==> config.mk <==
export PLATFORM = ihp-sg13g2
export DESIGN_NAME = taus_urng
export DESIGN_NICKNAME = d
export VERILOG_FILES = /design/src/rtl/taus_urng.sv
export SDC_FILE = /design/constraint.sdc
export NUM_CORES = 1
export LEC_CHECK = 0
export ABC_CLOCK_PERIOD_IN_PS = 1800
export BUFFER_PORTS_ARGS = -buffer_cell sg13g2_buf_4
export CAP_MARGIN = 25
export CORE_MARGIN = 22
export CORE_UTILIZATION = 55
export CTS_CLUSTER_DIAMETER = 50
export DETAILED_ROUTE_END_ITERATION = 10
export PLACE_DENSITY = 0.76
export SLEW_MARGIN = 20
export SYNTH_ARGS = -nofsm -noshare
export SYNTH_HDL_FRONTEND = slang
export SYNTH_SLANG_ARGS = --single-unit
export TNS_END_PERCENT = 100
==> constraint.sdc <==
create_clock -name clk -period 1.8 [get_ports clk]
set_input_delay 0.18 -clock clk [delete_from_list [all_inputs] [get_ports clk]]
set_output_delay 0.18 -clock clk [all_outputs]
set_load 0.01 [all_outputs]
==> src/rtl/taus_urng.sv <==
// taus_urng: dual taus88 uniform random number generator.
//
// Two independent three-component Tausworthe generators (A and B) are
// stepped together. Each advance registers one sample:
//   u0 = {tausA[31:0], tausB[31:16]}  (log/sqrt path)
//   u1 = tausB[15:0]                  (sincos path)
// The output uses a valid/ready handshake and holds while stalled.
//
// Ports:
//   clk        rising-edge clock
//   rst_n      asynchronous active-low reset
//   seed_wr    seed register write strobe
//   seed_idx   0-2 = A0..A2, 3-5 = B0..B2, 6-7 ignored
//   seed_data  seed value (floored to a legal taus88 seed on write)
//   seed_go    restart generation from the loaded seeds (LOAD only)
//   out_ready  downstream accepts the current sample
//   out_valid  u0/u1 hold a valid sample
//   u0, u1     sample outputs
//
// Build option: define TAUS_URNG_WARMUP_EN to discard the first 16
// generated samples after reset or seed_go (WARM state).

module taus_urng #(
    parameter logic [31:0] SEED_A0 = 32'h0000_1234,
    parameter logic [31:0] SEED_A1 = 32'h0000_5678,
    parameter logic [31:0] SEED_A2 = 32'h0000_9ABC,
    parameter logic [31:0] SEED_B0 = 32'h1357_0000,
    parameter logic [31:0] SEED_B1 = 32'h2468_0000,
    parameter logic [31:0] SEED_B2 = 32'h369C_0000
) (
    input  logic        clk,
    input  logic        rst_n,
    input  logic        seed_wr,
    input  logic [2:0]  seed_idx,
    input  logic [31:0] seed_data,
    input  logic        seed_go,
    input  logic        out_ready,
    output logic        out_valid,
    output logic [47:0] u0,
    output logic [15:0] u1
);

`ifdef TAUS_URNG_WARMUP_EN
    typedef enum logic [1:0] {LOAD, WARM, RUN} state_t;
`else
    typedef enum logic [1:0] {LOAD, RUN} state_t;
`endif

    state_t      r_state;
    logic [31:0] r_a0, r_a1, r_a2;
    logic [31:0] r_b0, r_b1, r_b2;
    logic [47:0] r_u0;
    logic [15:0] r_u1;
    logic        r_valid;
`ifdef TAUS_URNG_WARMUP_EN
    logic [3:0]  r_warm;
`endif

    logic [31:0] w_a0, w_a1, w_a2;
    logic [31:0] w_b0, w_b1, w_b2;
    logic [31:0] w_taus_a, w_taus_b;
    logic        w_seed_hit;

    always_comb begin
        w_a0 = ((r_a0 & 32'hFFFF_FFFE) << 12) ^ (((r_a0 << 13) ^ r_a0) >> 19);
        w_a1 = ((r_a1 & 32'hFFFF_FFF8) << 4)  ^ (((r_a1 << 2)  ^ r_a1) >> 25);
        w_a2 = ((r_a2 & 32'hFFFF_FFF0) << 17) ^ (((r_a2 << 3)  ^ r_a2) >> 11);
        w_b0 = ((r_b0 & 32'hFFFF_FFFE) << 12) ^ (((r_b0 << 13) ^ r_b0) >> 19);
        w_b1 = ((r_b1 & 32'hFFFF_FFF8) << 4)  ^ (((r_b1 << 2)  ^ r_b1) >> 25);
        w_b2 = ((r_b2 & 32'hFFFF_FFF0) << 17) ^ (((r_b2 << 3)  ^ r_b2) >> 11);
        w_taus_a = w_a0 ^ w_a1 ^ w_a2;
        w_taus_b = w_b0 ^ w_b1 ^ w_b2;
    end

    // Indices 6 and 7 are not seed registers and leave the FSM untouched.
    assign w_seed_hit = seed_wr && (seed_idx <= 3'd5);

    always_ff @(posedge clk or negedge rst_n) begin
        if (!rst_n) begin
            r_a0    <= SEED_A0 | 32'h0000_0002;
            r_a1    <= SEED_A1 | 32'h0000_0008;
            r_a2    <= SEED_A2 | 32'h0000_0010;
            r_b0    <= SEED_B0 | 32'h0000_0002;
            r_b1    <= SEED_B1 | 32'h0000_0008;
            r_b2    <= SEED_B2 | 32'h0000_0010;
            r_u0    <= '0;
            r_u1    <= '0;
            r_valid <= 1'b0;
`ifdef TAUS_URNG_WARMUP_EN
            r_warm  <= '0;
            r_state <= WARM;
`else
            r_state <= RUN;
`endif
        end else if (w_seed_hit) begin
            // A seed write always wins: no advance, sample dropped, seed_go ignored.
            case (seed_idx)
                3'd0:    r_a0 <= seed_data | 32'h0000_0002;
                3'd1:    r_a1 <= seed_data | 32'h0000_0008;
                3'd2:    r_a2 <= seed_data | 32'h0000_0010;
                3'd3:    r_b0 <= seed_data | 32'h0000_0002;
                3'd4:    r_b1 <= seed_data | 32'h0000_0008;
                default: r_b2 <= seed_data | 32'h0000_0010;
            endcase
            r_valid <= 1'b0;
            r_state <= LOAD;
        end else begin
            case (r_state)
                LOAD: begin
                    r_valid <= 1'b0;
                    if (seed_go) begin
`ifdef TAUS_URNG_WARMUP_EN
                        r_warm  <= '0;
                        r_state <= WARM;
`else
                        r_state <= RUN;
`endif
                    end
                end
`ifdef TAUS_URNG_WARMUP_EN
                WARM: begin
                    r_a0    <= w_a0;
                    r_a1    <= w_a1;
                    r_a2    <= w_a2;
                    r_b0    <= w_b0;
                    r_b1    <= w_b1;
                    r_b2    <= w_b2;
                    r_u0    <= {w_taus_a, w_taus_b[31:16]};
                    r_u1    <= w_taus_b[15:0];
                    r_valid <= 1'b0;
                    r_warm  <= r_warm + 4'd1;
                    if (r_warm == 4'd15) begin
                        r_state <= RUN;
                    end
                end
`endif
                RUN: begin
                    if (!r_valid || out_ready) begin
                        r_a0    <= w_a0;
                        r_a1    <= w_a1;
                        r_a2    <= w_a2;
                        r_b0    <= w_b0;
                        r_b1    <= w_b1;
                        r_b2    <= w_b2;
                        r_u0    <= {w_taus_a, w_taus_b[31:16]};
                        r_u1    <= w_taus_b[15:0];
                        r_valid <= 1'b1;
                    end
                end
                default: begin
                    r_valid <= 1'b0;
                    r_state <= LOAD;
                end
            endcase
        end
    end

    assign out_valid = r_valid;
    assign u0        = r_u0;
    assign u1        = r_u1;

endmodule

==> flow_summary_export.csv, run 1 <==
group,metric,value,unit
synthesis,synthTopCellsByArea,"dfrbpq_1 51%, mux2_1 19%, xnor2_1 10%",
clock_tree,cts.htree.levels,3,
detailed_routing,vias,8818,
grt,grt.metal2_usage,0.244,
die,ios,105,
critical_path,setup.worst_path.end_class,"register",
synthesis,ys_ff_latch,242,
detailed_routing,wl_per_cell,38.4,um
timing,drv_slew,0,
clock_tree,clock_sinks,242,
placed_design,dp_hpwl,40.9,mm
grt,grt_max_degree,9,
clock_tree,cts_tree,"done",
timing,hold_viol,0,
grt,top_usage_layer,"Metal2",
detailed_routing,wirelength,51.4,mm
final_layout,area_delta_synth_final,18.0,%
placed_design,place_congestion,0.529,
synthesis,avgSynthCellArea,21.0,um^2
synthesis,ys_types,26,
clock_tree,ctsResizeCount,0,
timing,worstMarginPinSlew,326,ps
pwr,leakage,1.08,uW
detailed_routing,ant_nets,0,
synthesis,yosys.area.top_type,"dfrbpq_1",
die,rows,53,
min_path,hold_class,"input pin to register",
clock_tree,root_buffer,"buf_8",
grt,metal4_usage,0.00348,
synthesis,yosysSeqAreaShare,0.515,
critical_path,worstPathRequired,1980,ps
detailed_routing,routed_via_density,6.60,
timing,drv_fanout,0,
die,die_x,249,um
grt,grt_use_metal3,0.197,
detailed_routing,first_pass_iters,5,
die,nWellTaps,0,
clock_tree,cts_setup_buffers,0,
die,die_area,61800,um^2
synthesis,postSynthNetCount,1137,
die,core_area,41000,um^2
grt,grt.total_usage,0.110,
timing,post-route-period-util,0.771,
critical_path,crit_buf_inv,2,
pwr,power.density,987,nW/um^2
synthesis,synth_cells,1097,
critical_path,max_stage_delay,320,ps
grt,overflow,0,
pwr,ir_worst_vdd,0.0226,V
synthesis,syn_area,23000,um^2
grt,antenna_found_initial,0,
synthesis,yosys_most_used_dff,"dfrbpq_1",
die,die_h,249,um
timing,setup_viol,0,
clock_tree,cts_buffers,46,
critical_path,start_kind,"register",
timing,post-route-min-period,1390,ps
detailed_routing,drc,0,
final_layout,nets,1353,
placed_design,port-buffer-count,102,
detailed_routing,drt_iter0_drc,586,
synthesis,synth_common_cells,"242 x dfrbpq_1, 236 x mux2_1, 158 x xnor2_1",
timing,whs,24.1,ps
critical_path,critPathKind,"register to register",
critical_path,crit_chain,"a221oi_1, buf_2, nor2_1, buf_1, mux2_1",
clock_tree,clk_path_buf_depth,3,
synthesis,yosys_warnings,1,
timing,finClkSkew,11.4,ps
run_status,outcome,"finished, final reports clean",
timing,rsz0062_at_grt,"false",
critical_path,arrival,1570,ps
timing,relSlewSlack,0.870,
die,initial_utilization,0.562,
timing,fin_tns_setup,0,ps
clock_tree,cts-hold-fix-buffers,0,
synthesis,yosysMostFrequentCell,"dfrbpq_1",
grt,grt_pass1_vias,9352,
critical_path,worstPathMaxFanout,8,
clock_tree,clk_latency,310,ps
timing,max_freq,720,MHz
final_layout,antenna_cells,0,
final_layout,drive_gt1_frac,0.147,
grt,grt_first_pass_wirelength,75.0,mm
clock_tree,clkTransAtPathRegs,20,ps
critical_path,crit_path_top_delay_cell,"buf_1",
flow_run,cap_viol_max_count,0,
synthesis,yosysTopAreaCellShare,0.515,
critical_path,critPathTopFamily,"buffers and inverters",
[state kept, by name, summed over array words and instances, names as in the netlist]
signal     flops
u1            16
r_b1          29
u0            48
r_a0          31
r_b2          28
r_state        1
r_b0          31
out_valid      1
r_a1          29
r_a2          28
[cells by family after synthesis]
family | share of synthesized area
AO/OA/AOI/OAI | 0.0795
XOR/XNOR | 0.132
flip-flops | 0.515
multiplexers | 0.186
buffers and inverters | 0.0469
AND/OR/NAND/NOR | 0.0406
[final timing paths]
path / start / depth (start not counted) / to / slack, ps
max in group asynchronous: rst_n / 4 / u1[1]$_DFFE_PN0P_ / 1070
min in group asynchronous: rst_n / 1 / r_a2[6]$_DFFE_PN0P_ / 90
worst min register to register: r_state[0]$_DFFE_PN1P_ / 1 / out_valid$_DFFE_PN0P_ / 260
worst max register to register: out_valid$_DFFE_PN0P_ / 5 / r_a2[13]$_DFFE_PN0P_ / 410
worst min-delay path: seed_go / 2 / r_state[0]$_DFFE_PN1P_ / 20
worst max-delay path: out_valid$_DFFE_PN0P_ / 5 / r_a2[13]$_DFFE_PN0P_ / 410
[stage by stage]
| step | power, uW | util | std cells | area [um^2] | setup WS [ps] |
|---|---|---|---|---|---|
| finish | 26800 | 0.663 | 1337 | 27200 | 411 |
| global route | 28000 | 0.663 | 1337 | 27200 | 269 |
| global placement | 20800 | 0.606 | 1265 | 24800 | 289 |
| detailed placement | 21000 | 0.606 | 1265 | 24800 | 270 |
| floorplan | 17800 | - | 1097 | 23000 | 722 |
| CTS | 26800 | 0.663 | 1337 | 27200 | 396 |
[metal layers]
| metal | vias to the layer above | wire length (um) |
|---|---|---|
| Metal1 | 4389 | - |
| Metal2 | 4150 | 23200 |
| Metal3 | 277 | 25900 |
| Metal4 | 2 | 2240 |
| Metal5 | - | 12 |
[final cells by class]
class / instances / area (um^2)
clock inverters: 17 / 114
multi-input cells: 730 / 10100
clock buffers: 55 / 2230
inverters: 39 / 212
fillers: 1878 / 13800
repair buffers: 254 / 2660
flip-flops and latches: 242 / 11900
[report_power, final]
group / internal, uW / switching [uW]
clock: 3980 / 1820
combinational: 4610 / 3800
sequential: 10800 / 1800
[placed cells by master (no fill, tap or decap)]
cell      instances
a21o_1           37
buf_2            23
buf_8            13
and2_1            8
a21oi_2           2
nand2b_1          3
nand3b_1          9
o21ai_1          83
nor2_1           26
xnor2_1         158
dfrbpq_1        242
nor2_2            1
xor2_1           52
a221oi_1          3
or2_1             6
nor2b_2           1
nand2_2           1
inv_2             6
and3_1           14
inv_4             2
buf_16           43
nand2_1           8
buf_1           126
nor3_1            6
buf_4           104
mux2_1          236
inv_1            48
a21oi_1          59
nand3_1          17
(Power assumes the default switching activity.)
==> inputs of run 2 (changes only) <==
--- a/config.mk
+++ b/config.mk
@@ -5,14 +5,14 @@
 export SDC_FILE = /design/constraint.sdc
 export NUM_CORES = 1
 export LEC_CHECK = 0
-export ABC_CLOCK_PERIOD_IN_PS = 1800
+export ABC_CLOCK_PERIOD_IN_PS = 1100
 export BUFFER_PORTS_ARGS = -buffer_cell sg13g2_buf_4
 export CAP_MARGIN = 25
 export CORE_MARGIN = 22
-export CORE_UTILIZATION = 55
+export CORE_UTILIZATION = 54
 export CTS_CLUSTER_DIAMETER = 50
 export DETAILED_ROUTE_END_ITERATION = 10
-export PLACE_DENSITY = 0.76
+export PLACE_DENSITY = 0.78
 export SLEW_MARGIN = 20
 export SYNTH_ARGS = -nofsm -noshare
 export SYNTH_HDL_FRONTEND = slang
==> constraint.sdc (replaced) <==
create_clock -name clk -period 1.1 [get_ports clk]
set_input_delay 0.11 -clock clk [delete_from_list [all_inputs] [get_ports clk]]
set_output_delay 0.11 -clock clk [all_outputs]
set_load 0.01 [all_outputs]
==> run 2 against run 1 <==
Net effect: first-iteration DRC count fell by 3.8%; global-route usage rose by 0.45 points; die area up 1.5%; clock power rose by 66%; via count grew 5.7%; setup slack got worse by 400 ps; largest power group unchanged; combinational power increased by 81%; register-to-register slack got worse by 400 ps; highest routed layer unchanged; clock skew down 4.3 ps; non-clock buffer count up 83.
==> flow_summary_export.csv, run 2 (same netlist as run 1, synthesis figures left out) <==
group,metric,value,unit
clock_tree,cts.htree.levels,3,
critical_path,startpoint,"out_valid$_DFFE_PN0P_",
die,rows,54,
timing,fin_tns_setup,0,ps
final_layout,area_delta_synth_final,27.5,%
grt,antenna_found_initial,0,
min_path,hold_start,"seed_data[14]",
run_status,outcome,"finished, final reports clean",
detailed_routing,ant_nets,0,
detailed_routing,wl_per_cell,39.0,um
final_layout,largest_reg_flops,48,
placed_design,dp_hpwl,42.4,mm
timing,post-route-period-util,0.992,
detailed_routing,routed_via_density,6.59,
timing,finClkSkew,7.14,ps
placed_design,port-buffer-count,102,
timing,rsz0062_at_grt,"true",
critical_path,rr_startpoint,"out_valid$_DFFE_PN0P_",
pwr,ir_worst_vdd,0.0253,V
final_layout,antenna_cells,0,
final_layout,layout_commonest_cell,"dfrbpq_1",
flow_run,cap_viol_max_count,0,
critical_path,worstPathRequired,1280,ps
timing,relSlewSlack,0.863,
final_layout,final_cell_mix,"241 x dfrbpq_1, 236 x mux2_1, 158 x xnor2_1",
detailed_routing,wirelength,55.1,mm
final_layout,drive_gt1_frac,0.220,
critical_path,arrival,1280,ps
detailed_routing,drt_iter0_drc,564,
timing,drv_slew,0,
clock_tree,clock_sinks,242,
final_layout,final_util,0.697,
placed_design,place_congestion,0.528,
grt,grt_first_pass_wirelength,78.9,mm
die,nWellTaps,0,
final_layout,nets,1436,
timing,max_freq,916,MHz
critical_path,start_kind,"register",
min_path,hold_class,"input pin to register",
critical_path,setup.worst_path.end_class,"register",
die,die_x,251,um
grt,grt.total_usage,0.114,
timing,hold_viol,0,
die,initial_utilization,0.547,
die,ios,105,
clock_tree,clkTransAtPathRegs,30,ps
critical_path,r2r_slack,9,ps
clock_tree,cts_buffers,46,
clock_tree,clk_path_buf_depth,3,
die,die_area,62800,um^2
pwr,power.density,1540,nW/um^2
critical_path,worstPathMaxFanout,8,
detailed_routing,first_pass_iters,4,
timing,worstMarginPinSlew,344,ps
critical_path,critPathKind,"register to register",
clock_tree,clk_latency,310,ps
timing,whs,90.6,ps
clock_tree,root_buffer,"buf_8",
grt,overflow,0,
detailed_routing,vias,9325,
timing,setup_viol,0,
die,die_h,251,um
clock_tree,cts_tree,"done",
pwr,leakage,1.09,uW
grt,grt_max_degree,9,
timing,drv_fanout,0,
timing,post-route-min-period,1090,ps
grt,grt_pass1_vias,9773,
die,core_area,42100,um^2
detailed_routing,drc,0,
run 2: cell types whose count changed in the layout (fill, tap and decap cells not counted), moves of 3 or more:
cell and delta:
buf_2 +21, inv_2 -3, inv_1 -3, buf_1 -33, buf_8 +59, buf_4 +25
buf_16 +11
run 2: power by group:
part           switching (uW)  total [uW]  internal [uW]
Sequential               2810       20500          17700
Combinational            6950       15200           8240
Clock                    2990        9610           6630
run 2: repair_timing:
action | CTS | global route
setup buffers | 0 | 18
gates resized for setup | 5 | 39
endpoints found under the hold margin | 1 | 0
hold buffers | 1 | 0
pin swaps | 0 | 3
setup endpoints to repair | 34 | 159
run 2: worst paths after layout:
kind | endpoint | depth (start not counted)
hold / removal | r_a1[14]$_DFFE_PN1P_ | 3
hold reg to reg | out_valid$_DFFE_PN0P_ | 1
setup reg to reg | r_b0[28]$_DFFE_PN1P_ | 7
min in group asynchronous | r_b1[25]$_DFFE_PN0P_ | 2
max in group asynchronous | r_a2[14]$_DFFE_PN0P_ | 5
setup / recovery | r_b0[28]$_DFFE_PN1P_ | 7
run 2: critical path: stages (launching register included):
cell	delay, ps
dfrbpq_2	190
a221oi_1	150
buf_4	170
buf_8	90
a21oi_2	30
buf_8	120
buf_16	90
mux2_1	140
run 2: area by class of cell:
class | count | area (um^2)
flip-flops and latches | 242 | 11900
clock inverters | 11 | 76.2
repair buffers | 337 | 4830
multi-input cells | 730 | 10100
clock buffers | 56 | 2280
inverters | 39 | 212
fillers | 1769 | 12800
run 2: metrics by stage:
step / total power [uW] / std cells / setup slack [ps] / instance area [um^2]
2_1_floorplan: 29100 / 1097 / 77.9 / 23000
3_3_place_gp: 34700 / 1327 / -151 / 26400
3_5_place_dp: 35100 / 1329 / -218 / 26500
4_1_cts: 44900 / 1397 / -5.92 / 28800
5_1_grt: 47000 / 1415 / -34.8 / 29400
6_report: 45300 / 1415 / 8.74 / 29400
run 2: per-layer routing:
| layer | up-vias | GRT usage | wire length (um) |
|---|---|---|---|
| Metal2 | 4449 | 0.261 | 26000 |
| Metal1 | 4550 | - | - |
| Metal4 | 6 | 0.00529 | 2430 |
| Metal5 | - | 0 | 16 |
| Metal3 | 320 | 0.198 | 26700 |
==> inputs of run 3 (changes only) <==
--- a/config.mk
+++ b/config.mk
@@ -8,6 +8,7 @@
 export ABC_CLOCK_PERIOD_IN_PS = 1100
 export BUFFER_PORTS_ARGS = -buffer_cell sg13g2_buf_4
 export CAP_MARGIN = 25
+export CORE_ASPECT_RATIO = 0.7
 export CORE_MARGIN = 22
 export CORE_UTILIZATION = 54
 export CTS_CLUSTER_DIAMETER = 50
==> run 3 against run 2 <==
Net effect: first-iteration DRC count grew 1.8%; core utilization grew 0.58 points; via count grew 0.71%; combinational power grew 4%; die area grew 0.46%; clock skew shrank 2.3 ps; critical endpoint is now u0[22]$_DFFE_PN0P_; largest power group unchanged.
==> flow_summary_export.csv, run 3 (same netlist as run 1, synthesis figures left out) <==
group,metric,value,unit
detailed_routing,route.metal4.wl,1.95,mm
detailed_routing,wl_metal3,29.2,mm
final_layout,final_cell_mix,"241 x dfrbpq_1, 236 x mux2_1, 158 x xnor2_1",
timing,post-route-min-period,1100,ps
clock_tree,cts_buffers,42,
final_layout,final_cells,1438,
timing,max_freq,911,MHz
die,nWellTaps,0,
detailed_routing,wl_metal2,25.8,mm
timing,setup_viol,0,
die,die_area,63100,um^2
pwr,swShare,0.286,
critical_path,worstPathRequired,1290,ps
min_path,hold_class,"input pin to async pin",
timing,drv_fanout,0,
detailed_routing,ant_nets,0,
critical_path,rr_worst_depth,5,
die,die_h,217,um
critical_path,arrival,1280,ps
pwr,seq_power_share,0.449,
placed_design,place_congestion,0.569,
die,core_area,42000,um^2
grt,antenna_found_initial,0,
clock_tree,clk_path_buf_depth,3,
detailed_routing,wl_per_cell,39.8,um
critical_path,r2r_slack,2,ps
final_layout,nets,1466,
timing,layout_setup_ws,1.97,ps
detailed_routing,first_pass_iters,5,
timing,hold_viol,0,
final_layout,antenna_cells,0,
grt,grt_max_degree,9,
timing,finClkSkew,4.86,ps
critical_path,rr_startpoint,"r_a2[17]$_DFFE_PN0P_",
grt,grt_pass1_vias,9908,
run_status,outcome,"finished, final reports clean",
detailed_routing,drc,0,
clock_tree,root_buffer,"buf_8",
timing,rsz0062_at_grt,"true",
detailed_routing,wirelength,57.3,mm
clock_tree,clk_latency,300,ps
die,ios,105,
critical_path,worst_r2r_endpoint,"u0[22]$_DFFE_PN0P_",
timing,post-route-period-util,0.998,
placed_design,placed_cells,1367,
final_layout,nFillCells,1719,
detailed_routing,vias,9391,
final_layout,area_delta_synth_final,28.0,%
pwr,power_switching,13000,uW
clock_tree,clkTransAtPathRegs,30,ps
die,die_x,291,um
clock_tree,cts.htree.levels,3,
critical_path,setup.worst_path.end_class,"register",
clock_tree,clock_sinks,242,
final_layout,register_area,11900,um^2
critical_path,worstPathMaxFanout,3,
die,initial_utilization,0.549,
placed_design,port-buffer-count,102,
timing,relSlewSlack,0.869,
timing,drv_slew,0,
pwr,ir_worst_vdd,0.0251,V
grt,overflow,0,
final_layout,multi_input_area,10100,um^2
detailed_routing,routed_via_density,6.53,
pwr,power_frac_clock,0.202,
die,rows,45,
detailed_routing,drt_iter0_drc,574,
pwr,internal_power,32400,uW
grt,grt_first_pass_wirelength,81.2,mm
placed_design,dp_hpwl,44.8,mm
critical_path,start_kind,"register",
final_layout,drive_gt1_frac,0.218,
grt,grt.total_usage,0.116,
placed_design,place_ws,-322,ps
pwr,power.density,1540,nW/um^2
final_layout,largest_reg_flops,48,
clock_tree,cts_tree,"done",
pwr,p_comb_frac,0.349,
pwr,leakage,1.08,uW
flow_run,cap_viol_max_count,0,
timing,worstMarginPinSlew,329,ps
final_layout,layout_commonest_cell,"dfrbpq_1",
critical_path,critPathKind,"register to register",
[run 3: cell types whose count changed in the layout (fill, tap and decap cells not counted), sizes merged]
cell  before  now
buf      392  424
inv       50   41
[run 3: routing by layer]
metal / share of wire / up-vias / track usage
Metal1: - / 4623 / -
Metal2: 0.45 / 4457 / 0.246
Metal3: 0.51 / 293 / 0.216
Metal4: 0.034 / 18 / 0.00204
Metal5: 0.0055 / - / 0.00185
[run 3: worst max-delay path: stages (launching register included)]
cell	delay, ps
dfrbpq_1	270
xnor2_1	220
buf_2	140
xor2_1	130
xnor2_1	120
mux2_1	100
[run 3: final cells by class]
class,count,area share
inverter,39,0.00720
timing repair buffer,371,0.174
sequential,242,0.402
clock buffer,54,0.0735
multi-input combinational,730,0.343
clock inverter,2,0.000492
[run 3: through the flow]
| stage | instance area (um^2) | hold slack, ps | setup TNS (ps) | utilization | power [uW] |
|---|---|---|---|---|---|
| 6_report | 29500 | 55.4 | 0 | 0.703 | 45300 |
| 5_1_grt | 29500 | 37.4 | -2570 | 0.703 | 47000 |
| 4_1_cts | 29000 | 44.7 | 0 | 0.691 | 44900 |
| 3_5_place_dp | 26800 | 261 | -3550 | 0.639 | 35600 |
| 3_3_place_gp | 26800 | 259 | -156 | 0.638 | 35200 |
| 2_1_floorplan | 23000 | 184 | 0 | - | 29100 |
[run 3: power by group through the flow]
stage / Sequential, uW / Clock, uW / Combinational [uW]
global route: 20700 / 9450 / 16900
global placement: 20200 / 0 / 15000
detailed placement: 20300 / 0 / 15300
floorplan: 19500 / 0 / 9520
CTS: 20300 / 9120 / 15500
finish: 20300 / 9150 / 15800
[run 3: how the worst max path moves through the flow]
| stage | startpoint | slack (ps) | cells after the start | to |
|---|---|---|---|---|
| 6_report | r_a2[17]$_DFFE_PN0P_ | 2 | 5 | u0[22]$_DFFE_PN0P_ |
| 3_3_place_gp | seed_idx[2] | -70 | 8 | r_b2[28]$_DFFE_PN1P_ |
| 5_1_grt | out_valid$_DFFE_PN0P_ | -50 | 6 | r_a1[16]$_DFFE_PN0P_ |
| 2_1_floorplan | out_valid$_DFFE_PN0P_ | 80 | 6 | r_b2[12]$_DFFE_PN0P_ |
| 4_1_cts | out_valid$_DFFE_PN0P_ | 5 | 8 | u0[10]$_DFFE_PN0P_ |
| 3_5_place_dp | seed_idx[2] | -320 | 11 | u0[10]$_DFFE_PN0P_ |
[run 3: what timing repair did]
item                       in CTS  in global routing
pin swaps                       1                  4
hold endpoints to repair        1                  0
resized for setup               3                 34
setup buffers                   1                 14
setup endpoints to repair      11                128
hold buffers                    1                  0
